**config.mk**
```make
export PLATFORM = asap7
export DESIGN_NAME = hazard_controller
export DESIGN_NICKNAME = d
export VERILOG_FILES = /design/src/rtl/hazard_controller_pkg.sv /design/src/rtl/hazard_controller_fwd_select.sv /design/src/rtl/hazard_controller.sv
export SDC_FILE = /design/constraint.sdc
export NUM_CORES = 1
export LEC_CHECK = 0
export ABC_AREA = 1
export BUFFER_PORTS_ARGS = -buffer_cell BUFx2_ASAP7_75t_R
export CAP_MARGIN = 10
export CELL_PAD_IN_SITES_DETAIL_PLACEMENT = 1
export CELL_PAD_IN_SITES_GLOBAL_PLACEMENT = 1
export CORE_ASPECT_RATIO = 0.5
export CORE_MARGIN = 1.2
export CORE_UTILIZATION = 38
export CORNER = BC
export DETAILED_ROUTE_END_ITERATION = 8
export HOLD_SLACK_MARGIN = 12.0
export PLACE_DENSITY_LB_ADDON = 0.1
export SLEW_MARGIN = 20
export SYNTH_ARGS = -nofsm -noshare
export SYNTH_HDL_FRONTEND = slang
export SYNTH_SLANG_ARGS = --single-unit
```
**constraint.sdc**
```tcl
# times in ps, capacitances in fF
create_clock -name clk -period 200 [get_ports clk]
set_input_delay 20 -clock clk [delete_from_list [all_inputs] [get_ports clk]]
set_output_delay 20 -clock clk [all_outputs]
set_load 2 [all_outputs]
```
**src/rtl/hazard_controller_pkg.sv**
```systemverilog
// Shared pipeline definitions: operand-forward encodings and hazard FSM types.
// The execute stage decodes the same FWD_* values on its operand muxes.
package hazard_controller_pkg;

  localparam int REG_W = 5;
  localparam int CNT_W = 4;
  localparam int STALL_CNT_W = 32;

  localparam logic [1:0] FWD_RF = 2'b00;
  localparam logic [1:0] FWD_W  = 2'b01;
  localparam logic [1:0] FWD_M  = 2'b10;

  typedef enum logic {
    ST_IDLE = 1'b0,
    ST_BUSY = 1'b1
  } hz_state_e;

  // Increment that sticks at all-ones instead of wrapping.
  function automatic logic [STALL_CNT_W-1:0] sat_inc(input logic [STALL_CNT_W-1:0] v);
    return (v == '1) ? v : v + 1'b1;
  endfunction

endpackage

```
**src/rtl/hazard_controller_fwd_select.sv**
```systemverilog
// One operand's forward select: M-stage result beats W-stage result, r0 never forwarded.
module fwd_select
  import hazard_controller_pkg::*;
(
  input  logic [REG_W-1:0] src_i,
  input  logic [REG_W-1:0] wr_reg_m_i,
  input  logic             reg_write_m_i,
  input  logic [REG_W-1:0] wr_reg_w_i,
  input  logic             reg_write_w_i,
  output logic [1:0]       sel_o
);

  logic hit_m;
  logic hit_w;

  assign hit_m = reg_write_m_i && (wr_reg_m_i != '0) && (wr_reg_m_i == src_i);
  assign hit_w = reg_write_w_i && (wr_reg_w_i != '0) && (wr_reg_w_i == src_i);

  always_comb begin
    sel_o = FWD_RF;
    if (hit_m) begin
      sel_o = FWD_M;
    end else if (hit_w) begin
      sel_o = FWD_W;
    end
  end

endmodule

```
**src/rtl/hazard_controller.sv**
```systemverilog
// Pipeline hazard unit: operand forwarding, load-use stall, multi-cycle ALU stall,
// branch flush and a saturating stall-cycle counter.
//
// state   | meaning
// --------+-----------------------------------------------------------
// ST_IDLE | no multi-cycle op in flight; load-use stalls may fire
// ST_BUSY | multi-cycle op held in E; cnt_q counts remaining stall cycles
module hazard_controller
  import hazard_controller_pkg::*;
#(
  parameter int MC_LATENCY = 4
) (
  input  logic                   clk,
  input  logic                   reset,
  input  logic [REG_W-1:0]       RsD,
  input  logic [REG_W-1:0]       RtD,
  input  logic [REG_W-1:0]       RcD,
  input  logic [REG_W-1:0]       RsE,
  input  logic [REG_W-1:0]       RtE,
  input  logic [REG_W-1:0]       RcE,
  input  logic [REG_W-1:0]       WriteRegE,
  input  logic [REG_W-1:0]       WriteRegM,
  input  logic [REG_W-1:0]       WriteRegW,
  input  logic                   RegWriteE,
  input  logic                   RegWriteM,
  input  logic                   RegWriteW,
  input  logic                   MemtoRegE,
  input  logic                   MultiCycleE,
  input  logic                   BranchTakenD,
  output logic [1:0]             ForwardAE,
  output logic [1:0]             ForwardBE,
  output logic [1:0]             ForwardCE,
  output logic                   StallF,
  output logic                   StallD,
  output logic                   StallE,
  output logic                   FlushD,
  output logic                   FlushE,
  output logic                   BubbleM,
  output logic [STALL_CNT_W-1:0] StallCount
);

  // First stall cycle is spent in IDLE, so BUSY only covers the remaining ones.
  localparam logic [CNT_W-1:0] MC_LOAD = CNT_W'(MC_LATENCY - 2);

  hz_state_e              state_q, state_d;
  logic [CNT_W-1:0]       cnt_q, cnt_d;
  logic [STALL_CNT_W-1:0] stall_count_q, stall_count_d;

  logic load_use;
  logic mcs;
  logic lu_stall;

  fwd_select u_fwd_a (
    .src_i         (RsE),
    .wr_reg_m_i    (WriteRegM),
    .reg_write_m_i (RegWriteM),
    .wr_reg_w_i    (WriteRegW),
    .reg_write_w_i (RegWriteW),
    .sel_o         (ForwardAE)
  );

  fwd_select u_fwd_b (
    .src_i         (RtE),
    .wr_reg_m_i    (WriteRegM),
    .reg_write_m_i (RegWriteM),
    .wr_reg_w_i    (WriteRegW),
    .reg_write_w_i (RegWriteW),
    .sel_o         (ForwardBE)
  );

  fwd_select u_fwd_c (
    .src_i         (RcE),
    .wr_reg_m_i    (WriteRegM),
    .reg_write_m_i (RegWriteM),
    .wr_reg_w_i    (WriteRegW),
    .reg_write_w_i (RegWriteW),
    .sel_o         (ForwardCE)
  );

  assign load_use = MemtoRegE && RegWriteE && (WriteRegE != '0) &&
                    ((WriteRegE == RsD) || (WriteRegE == RtD) || (WriteRegE == RcD));

  always_comb begin
    state_d  = state_q;
    cnt_d    = cnt_q;
    mcs      = 1'b0;
    lu_stall = 1'b0;
    if (!reset) begin
      unique case (state_q)
        ST_IDLE: begin
          if (MultiCycleE) begin
            mcs     = 1'b1;
            cnt_d   = MC_LOAD;
            state_d = ST_BUSY;
          end else if (load_use) begin
            lu_stall = 1'b1;
          end
        end
        ST_BUSY: begin
          if (cnt_q != '0) begin
            mcs   = 1'b1;
            cnt_d = cnt_q - 1'b1;
          end else begin
            state_d = ST_IDLE;
          end
        end
        default: state_d = ST_IDLE;
      endcase
    end
  end

  assign StallF  = mcs | lu_stall;
  assign StallD  = mcs | lu_stall;
  assign StallE  = mcs;
  assign BubbleM = mcs;
  assign FlushE  = lu_stall;
  // A branch under a stall is dropped here; D re-presents it once the stall clears.
  assign FlushD  = BranchTakenD && !StallD && !reset;

  assign stall_count_d = StallD ? sat_inc(stall_count_q) : stall_count_q;
  assign StallCount    = stall_count_q;

  always_ff @(posedge clk) begin
    if (reset) begin
      state_q       <= ST_IDLE;
      cnt_q         <= '0;
      stall_count_q <= '0;
    end else begin
      state_q       <= state_d;
      cnt_q         <= cnt_d;
      stall_count_q <= stall_count_d;
    end
  end

endmodule

```
==> results of run 1 <==
-- power breakdown --
part | total [W] | switching [W] | internal, W
combinational | 0.000341 | 0.000162 | 0.000178
clock | 0.000218 | 0.000100 | 0.000117
sequential | 0.000311 | 0.0000127 | 0.000298
total | 0.000869 | 0.000275 | 0.000594
-- placed cells by master, fill, tap and decap left out, drive strengths merged --
master    n
AND2      9
AND3     18
AND4      3
AND5      3
AO21      5
AO32      1
AOI21    26
BUF     188
DFFHQN   37
INV      45
NAND2    39
NAND3     8
NOR2     74
NOR3      2
OA21      3
OAI21    33
OR4       3
OR5       4
XNOR2    26
XOR2     44
-- logic make-up after synthesis --
family                 after synthesis  share of synthesized area, %
AO/OA/AOI/OAI                       68                         15.76
XOR/XNOR                            70                         22.86
buffers and inverters               61                         7.153
flip-flops                          37                         21.96
AND/OR/NAND/NOR                    163                         32.26
-- layout make-up --
cell class / instances / area (um2)
Inverter: 45 / 2.085
Timing Repair Buffer: 180 / 15.40
Multi-Input combinational cell: 301 / 36.46
Sequential cell: 37 / 10.80
Fill cell: 920 / 57.74
Tap cell: 58 / 1.691
Clock buffer: 8 / 0.9769
-- worst paths after layout --
| check | from | end | slack (ps) | cells past startpoint |
|---|---|---|---|---|
| hold reg to reg | cnt_q[3] | cnt_q[3] | 47 | 2 |
| hold / removal | reset | cnt_q[1] | 15 | 3 |
| setup reg to reg | state_q | StallCount[13] | -19 | 11 |
| setup / recovery | state_q | FlushD | -28 | 8 |
-- sequential cells by signal, indices dropped and copies added, names as in the netlist --
register    flops
StallCount     32
cnt_q           4
state_q         1
-- layer usage --
metal	vias to the layer above	track usage [%]	routed length, um
M1	1606	-	-
M2	2097	17.79	520
M3	177	14.24	523
M4	43	3.681	114
M5	0	1.712	34
M6	0	0	0
M7	-	0	0
-- tightest hold or removal path: cells and delay by family --
kind | cells | cell delay [ps]
compound gates | 1 | 10
buf+inv | 2 | 37
-- stage by stage --
step	TNS (ps)	cell area [um2]	setup WS (ps)
2_1_floorplan	-564.1	49.43	-27.06
3_3_place_gp	-33.40	62.68	-4.488
3_5_place_dp	-78.57	62.68	-6.522
4_1_cts	-433.5	66.40	-30.58
5_1_grt	-829.6	67.42	-36.14
6_report	-541.7	67.42	-28.26
-- timing repair --
item                                    in CTS  in global routing
hold buffers                                 2                  0
endpoints found under the setup margin      29                 38
cloned                                       3                  0
pin swaps                                   32                 17
endpoints found under the hold margin        1                  0
gates resized for setup                     38                 12
setup buffers                                9                  5
==> impl_results.md, run 1 <==
* Max Freq at around 4400 MHz
* CTS tree: built
* First-iteration detailed-routing DRC count at 49
* Port bufs at 96
* Syn. warnings at 1
* Worst-Skew Late Latency at 43 ps
* Setup Skew at between 3 and 4 ps
* Die X-Extent at between 15 and 20 um
* Total GRT Usage at under 10%
* Hpwl dp at roughly 960 um
* Post-synth ARST share at 0%
* Critical path type: reg2out
* Synthesis-to-layout area growth at 37.25%
* Core area at between 100 and 150 um2
* IO Count at a little under 100
* Number of diodes at 0
* Status: complete, but fails checks
* Longest Clk Path Bufs at 2
* GPL Wtd Cong at roughly 0.54
* Period utilization at 114.1%
* Synth cell count leaders: NOR2x1, XOR2x2, INVx1
* Endpoint class of the critical path: primary output
* Hold Fails Final Rpt at 0
* Synth top area share at between 20% and 30%
* CTS root buf: BUFx4
* RSZ-0062 raised after global routing: yes
* Fin util at a little over half
* Mapped cell area at slightly below 50 um2
* Worst hold-check path type: in2reg
* Worst-path fanout max at 3
* Failing checks: setup timing
* Initial Util at between 30% and 40%
* Post-DRT Antenna Nets at 0
* Drt drc at 0
* Nets at between 600 and 700
* Post-synthesis sequential area ratio at between 20% and 30%
* Placed Cells at 603
* Max Cap Viol at 0
* Largest net degree at the start of global routing at 21
* Detailed-route via count at 3923
* Worst IR Drop VDD at roughly 6.3 mV
* DR pass1 iterations at 2
* Die extent in y at 10.44 um
* TritonCTS Buffers at 5
* Post-synthesis register bit count at 37
* Reg clk slew, reported paths at around 18 ps
* Share of layout cells above drive strength 1 at a little over half
* Slowest-stage cell, CP: DFFHQNx1
* Final setup violation count at 37
* Die Footprint at 192.9 um2
* Syn Area/Cell at between 0.1 and 0.15 um2
* Bufs and invs on worst path at 3
* H-tree level count at 2
* Vias in the first global route at around 4000
* Post-Layout Cell Count at 629
* Crit-path max cell delay at ~43 ps
* Most common cell in the netlist: NOR2x1
* Final min period at approximately 230 ps
* Synth top area cells: DFFHQNx1, XOR2x2, NOR2x1, XNOR2x2, OAI21x1
* Grt ovf at 0
* Post-synthesis cell type count at 27
* Std-Cell Rows at 29
* Slew @ Worst Pin at 84.77 ps
* Crit path max-delay family: simple AND/OR/NAND/NOR gates
* Worst Slack Setup Final at -28.26 ps
* Syn Nets at about 450
* Dominant synthesized flop cell: DFFHQNx1
* Startpoint Class: flop
* Via density at 6.237
* Worst path cell trace: INVx2 > AND4x1 > AO21x2 > NOR2x2 > BUFx6f > NOR2x2 > AND3x4 > BUFx6f
* Synth area leader: DFFHQNx1
* Worst slew margin at around three quarters
* Max Slew Vio Count at 0
* Required time worst endpoint at between 150 and 200 ps
* Cell area power density at 12900 mW/mm2
* CTS sink cnt at 37
* First-pass GRT wire length at 1.917 mm
* Detailed Route WL at around 1.2 mm
* Power, Total at slightly below 0.0009 W
* Arrival time of the worst setup path at around 210 ps
* Cell count after synthesis at between 300 and 400
* Leakage at ~50 nW
* Worst hold margin at ~15 ps
* Routed len/inst at between 1.5 and 2 um
(Power assumes the default switching activity.)
==> run 2, diff against run 1 <==
--- a/config.mk
+++ b/config.mk
@@ -16,7 +16,7 @@
 export CORNER = BC
 export DETAILED_ROUTE_END_ITERATION = 8
 export HOLD_SLACK_MARGIN = 12.0
-export PLACE_DENSITY_LB_ADDON = 0.1
+export PLACE_DENSITY = 0.79
 export SLEW_MARGIN = 20
 export SYNTH_ARGS = -nofsm -noshare
 export SYNTH_HDL_FRONTEND = slang
==> run 2 against run 1 <==
Against the previous run:
- the run still ends with setup timing unresolved
- clock power hardly changed
- die area did not move
- global-route usage is 0.19 points higher
- sequential share of layout area about the same
- clock skew is 0.25 ps lower
- core utilization up 0.070 points
- critical path depth unchanged
- non-clock buffer count unchanged
- critical path type unchanged
- critical endpoint is now StallF
- largest cell class unchanged
==> impl_results.md, run 2 (synthesis results as in run 1) <==
* Worst hold margin at about 18 ps
* Std-Cell Rows at 29
* Largest net degree at the start of global routing at 20
* Worst R2R Setup Slack at -17 ps
* Die extent in y at approximately 10 um
* Status: complete, but fails checks
* Worst-Skew Late Latency at 43 ps
* RR Endpoint: StallCount[3]
* RSZ-0062 raised after global routing: yes
* DR pass1 iterations at 2
* IO Count at just under 100
* R2R cell count at 11
* Drt drc at 0
* Internal at ~0.00059 W
* H-tree level count at 2
* Post-DRT Antenna Nets at 0
* Setup Skew at 2.976 ps
* Worst hold-check path type: in2reg
* Grt M2 use at 16.14%
* Clock power frac at about a quarter
* Slew @ Worst Pin at 76.56 ps
* GRT M3 Usage at approximately 16%
* Worst Slack Setup Final at -20.75 ps
* Net Switching at roughly 0.00027 W
* Total GRT Usage at around 7.9%
* Worst hold stages at 5
* Switching Share at around a third
* CTS tree: built
* Max Freq at 4530 MHz
* Endpoint class of the critical path: primary output
* Placed Cells at between 600 and 700
* Post-place setup slack at -9.759 ps
* Cell area power density at approximately 13000 mW/mm2
* Grt ovf at 0
* Final setup violation count at 33
* Startpoint Class: flop
* Hpwl dp at ~990 um
* Failing checks: setup timing
* Leakage at slightly below 50 nW
* GPL Wtd Cong at between 0.5 and 0.6
* Hold Startpoint: MultiCycleE
* Detailed Route WL at approximately 1.3 mm
* Fillers at just over 900
* Most common cell after layout, fill and taps aside: BUFx2
* Final min period at approximately 220 ps
* Max Cap Viol at 0
* Share of layout cells above drive strength 1 at ~55%
* Die Footprint at 192.9 um2
* Required time worst endpoint at approximately 180 ps
* Longest Clk Path Bufs at 2
* Power, Total at 0.0008597 W
* Number of diodes at 0
* Max reg flops at 32
* Via density at between 6 and 7
* M4 Use GR at under 10%
* Core area at about 130 um2
* Arrival time of the worst setup path at between 200 and 250 ps
* Commonest cells after routing, fill and taps aside: BUFx2, BUFx3, NOR2x1, XOR2x2, INVx1
* Period utilization at 110.4%
* Hold Path End: cnt_q[3]
* Fin Setup TNS at -462.0 ps
* Nets at between 600 and 700
* CTS root buf: BUFx4
* Vias in the first global route at between 4000 and 5000
* Port bufs at 96
* Worst slew margin at ~76%
* Post-Layout Cell Count at 629
* Die X-Extent at roughly 18 um
* Hold Fails Final Rpt at 0
* Critical path type: reg2out
* Synthesis-to-layout area growth at 37.43%
* Worst IR Drop VDD at between 3 and 4 mV
* Max Slew Vio Count at 0
* Initial Util at about two fifths
* CTS sink cnt at 37
* Detailed-route via count at 4029
* Sequential cell fraction of total power at 36.2%
* First-iteration detailed-routing DRC count at 34
* First-pass GRT wire length at 1.956 mm
* FF-to-FF Start: state_q
* TritonCTS Buffers at 5
* Reg clk slew, reported paths at approximately 17 ps
* Routed len/inst at approximately 2.0 um
* Logic pwr share at 38.6%
* Worst-path fanout max at 3
* GRT busiest layer: M2
-- run 2: power groups by stage --
stage	clock [W]	sequential [W]	combinational, W
2_1_floorplan	0	0.000322	0.000211
6_report	0.000217	0.000311	0.000332
5_1_grt	0.000228	0.000312	0.000346
3_5_place_dp	0	0.000321	0.000304
4_1_cts	0.000218	0.000311	0.000332
3_3_place_gp	0	0.000321	0.000301
-- run 2: timing repair --
item                                   4_1_cts  5_1_grt
pin swaps                                   40       24
setup endpoints to repair                   33       38
endpoints found under the hold margin        1        0
hold buffers                                 2        0
cloned                                       2        0
setup buffers                                8       10
resized for setup                           43       15
-- run 2: per-stage QoR --
| stage | utilization, % | cell area [um2] |
|---|---|---|
| CTS | 52.94 | 66.25 |
| global placement | 49.92 | 62.48 |
| finish | 53.94 | 67.51 |
| detailed placement | 49.92 | 62.48 |
| floorplan | - | 49.43 |
| global route | 53.94 | 67.51 |
-- run 2: worst max path at each step --
stage	startpoint	to	slack, ps
2_1_floorplan	StallCount[0]	StallCount[26]	-27
3_3_place_gp	StallCount[13]	StallCount[24]	-6
3_5_place_dp	StallCount[13]	StallCount[1]	-10
4_1_cts	state_q	StallF	-23
5_1_grt	state_q	StallD	-31
6_report	state_q	StallF	-21
-- run 2: area by class of cell --
type	count	area (um2)	area share, %
sequential	37	10.80	16.00
multi-input combinational	301	36.58	54.19
tap	58	1.691	2.505
inverter	45	2.070	3.067
clock buffer	8	0.9769	1.447
timing repair buffer	180	15.38	22.79
-- run 2: worst max-delay path, stage by stage, from the launching register on --
cell      delay [ps]
DFFHQNx1          42
INVx2             11
AND4x1            26
AO21x2            20
NOR2x2            12
INVx2              8
BUFx3             14
NAND2x2            8
BUFx3             16
-- run 2: routing by layer --
layer / part of all wire, % / vias up / wire [um]
M1: - / 1605 / -
M2: 37 / 2139 / 468
M3: 48 / 224 / 605
M4: 11 / 61 / 135
M5: 3.9 / 0 / 49
M6: 0 / 0 / 0
M7: 0 / - / 0
==> run 3, diff against run 2 <==
--- a/config.mk
+++ b/config.mk
@@ -17,6 +17,7 @@
 export DETAILED_ROUTE_END_ITERATION = 8
 export HOLD_SLACK_MARGIN = 12.0
 export PLACE_DENSITY = 0.79
+export RECOVER_POWER = 100
 export SLEW_MARGIN = 20
 export SYNTH_ARGS = -nofsm -noshare
 export SYNTH_HDL_FRONTEND = slang
==> run 3 against run 2 <==
Against the previous run:
- combinational power about the same
- clock skew increased by 0.25 ps
- first-iteration DRC count increased by 12%
- worst hold slack got worse by 0.072 ps
- die area unchanged
- total power decreased by 0.16%
- count of clock-buffer cells in the layout unchanged
- via count decreased by 0.99%
- sequential share of layout area increased by 0.069 points
- routed wire length about the same
- register-to-register slack about the same
- worst setup slack got worse by 0.11 ps
- critical path type unchanged
- the run still ends with setup timing unresolved
==> impl_results.md, run 3 (synthesis results as in run 1) <==
* Status: complete, but fails checks
* Failing checks: setup timing
* Routed len/inst at 2.002 um
* Power, Total at roughly 0.00086 W
* Final min period at between 200 and 250 ps
* Max reg flops at 32
* CTS root buf: BUFx4
* Nets at approximately 620
* Reg clk slew, reported paths at 17 ps
* Initial Util at between 30 and 40%
* Vias in the first global route at between 4000 and 5000
* Port bufs at 96
* Die Footprint at between 150 and 200 um2
* DR pass1 iterations at 3
* Detailed Route WL at about 1.3 mm
* First-pass GRT wire length at ~2 mm
* WL M2 at 468 um
* Critical path type: reg2out
* Most common cell after layout, fill and taps aside: BUFx2
* Die X-Extent at approximately 18 um
* Synthesis-to-layout area growth at 36.84%
* Setup Skew at around 3.2 ps
* Total GRT Usage at under 10%
* Longest Clk Path Bufs at 2
* Worst-path fanout max at 3
* Detailed-route via count at around 4000
* Core area at around 130 um2
* Period utilization at 110.4%
* Leakage at 48.59 nW
* IO Count at just under 100
* Commonest cells after routing, fill and taps aside: BUFx2, NOR2x1, BUFx3, XOR2x2, INVx1
* Drt drc at 0
* Max Freq at between 4000 and 5000 MHz
* Hpwl dp at ~1000 um
* H-tree level count at 2
* Worst hold-check path type: in2reg
* First-iteration detailed-routing DRC count at 38
* Required time worst endpoint at 180 ps
* Number of diodes at 0
* Worst slew margin at about 77%
* Grt ovf at 0
* Fin util at between 50% and 60%
* Slew @ Worst Pin at about 75 ps
* WL M3 at just over 600 um
* RSZ-0062 raised after global routing: yes
* Die extent in y at 10.44 um
* Worst Slack Setup Final at -20.87 ps
* Worst-Skew Late Latency at around 43 ps
* Worst hold margin at approximately 18 ps
* Share of layout cells above drive strength 1 at 54.64%
* Max Slew Vio Count at 0
* Endpoint class of the critical path: primary output
* TritonCTS Buffers at 5
* Hold Fails Final Rpt at 0
* CTS sink cnt at 37
* Via density at 6.342
* CTS tree: built
* Fin Setup TNS at -453.2 ps
* Arrival time of the worst setup path at 201 ps
* Max Cap Viol at 0
* M4 WL at between 100 and 150 um
* GPL Wtd Cong at 0.5244
* Post-DRT Antenna Nets at 0
* Largest net degree at the start of global routing at 20
* Cell area power density at 12770 mW/mm2
* Startpoint Class: flop
* Worst IR Drop VDD at 3.548 mV
* Std-Cell Rows at 29
* Final setup violation count at 33
-- run 3: cell types whose count changed in the layout (fill, tap and decap cells not counted) --
cell / before / now
INVx1: 38 / 39
BUFx3: 70 / 51
INVx2: 7 / 6
BUFx2: 93 / 112
-- run 3: cell type report --
class / instances / area, um2
Inverter: 45 / 2.056
Clock buffer: 8 / 0.9769
Tap cell: 58 / 1.691
Multi-Input combinational cell: 301 / 36.58
Fill cell: 930 / 57.94
Timing Repair Buffer: 180 / 15.10
Sequential cell: 37 / 10.80
-- run 3: what timing repair did --
action,in CTS,in global routing
gates cloned,2,0
endpoints found under the setup margin,33,38
pin swaps,40,24
hold endpoints to repair,1,0
hold buffers,2,0
resized for setup,43,15
setup buffers,8,10
-- run 3: path summary, 6_finish.rpt --
path | depth (start not counted) | slack (ps) | to | from
worst max-delay path | 8 | -21 | StallF | state_q
worst min-delay path | 5 | 18 | cnt_q[3] | MultiCycleE
worst max register to register | 11 | -17 | StallCount[10] | state_q
worst min register to register | 2 | 46 | cnt_q[3] | cnt_q[3]
-- run 3: metrics by stage --
| stage | instances | setup WS, ps | cell area (um2) |
|---|---|---|---|
| CTS | 622 | -22.80 | 66.25 |
| global placement | 602 | -5.808 | 62.48 |
| floorplan | 399 | -27.06 | 49.43 |
| finish | 629 | -20.87 | 67.21 |
| global route | 629 | -30.91 | 67.21 |
| detailed placement | 602 | -9.759 | 62.48 |
-- run 3: routing by layer --
metal / global-route usage (%) / up-vias / part of all wire [%]
M5: 2.247 / 0 / 3.8
M4: 4.124 / 59 / 11
M6: 0 / 0 / 0
M1: - / 1605 / -
M3: 15.75 / 196 / 48
M2: 16.14 / 2129 / 37
M7: 0 / - / 0
-- run 3: power by group --
part | switching (W) | internal [W]
registers | 0.0000125 | 0.000298
logic | 0.000160 | 0.000170
clock network | 0.000100 | 0.000117
-- run 3: worst max-delay path, stage by stage (launching register included) --
cell and delay, ps:
DFFHQNx1 42, INVx2 11, AND4x1 26, AO21x2 20, NOR2x2 12, INVx2 8
BUFx3 14, NAND2x2 8, BUFx3 16
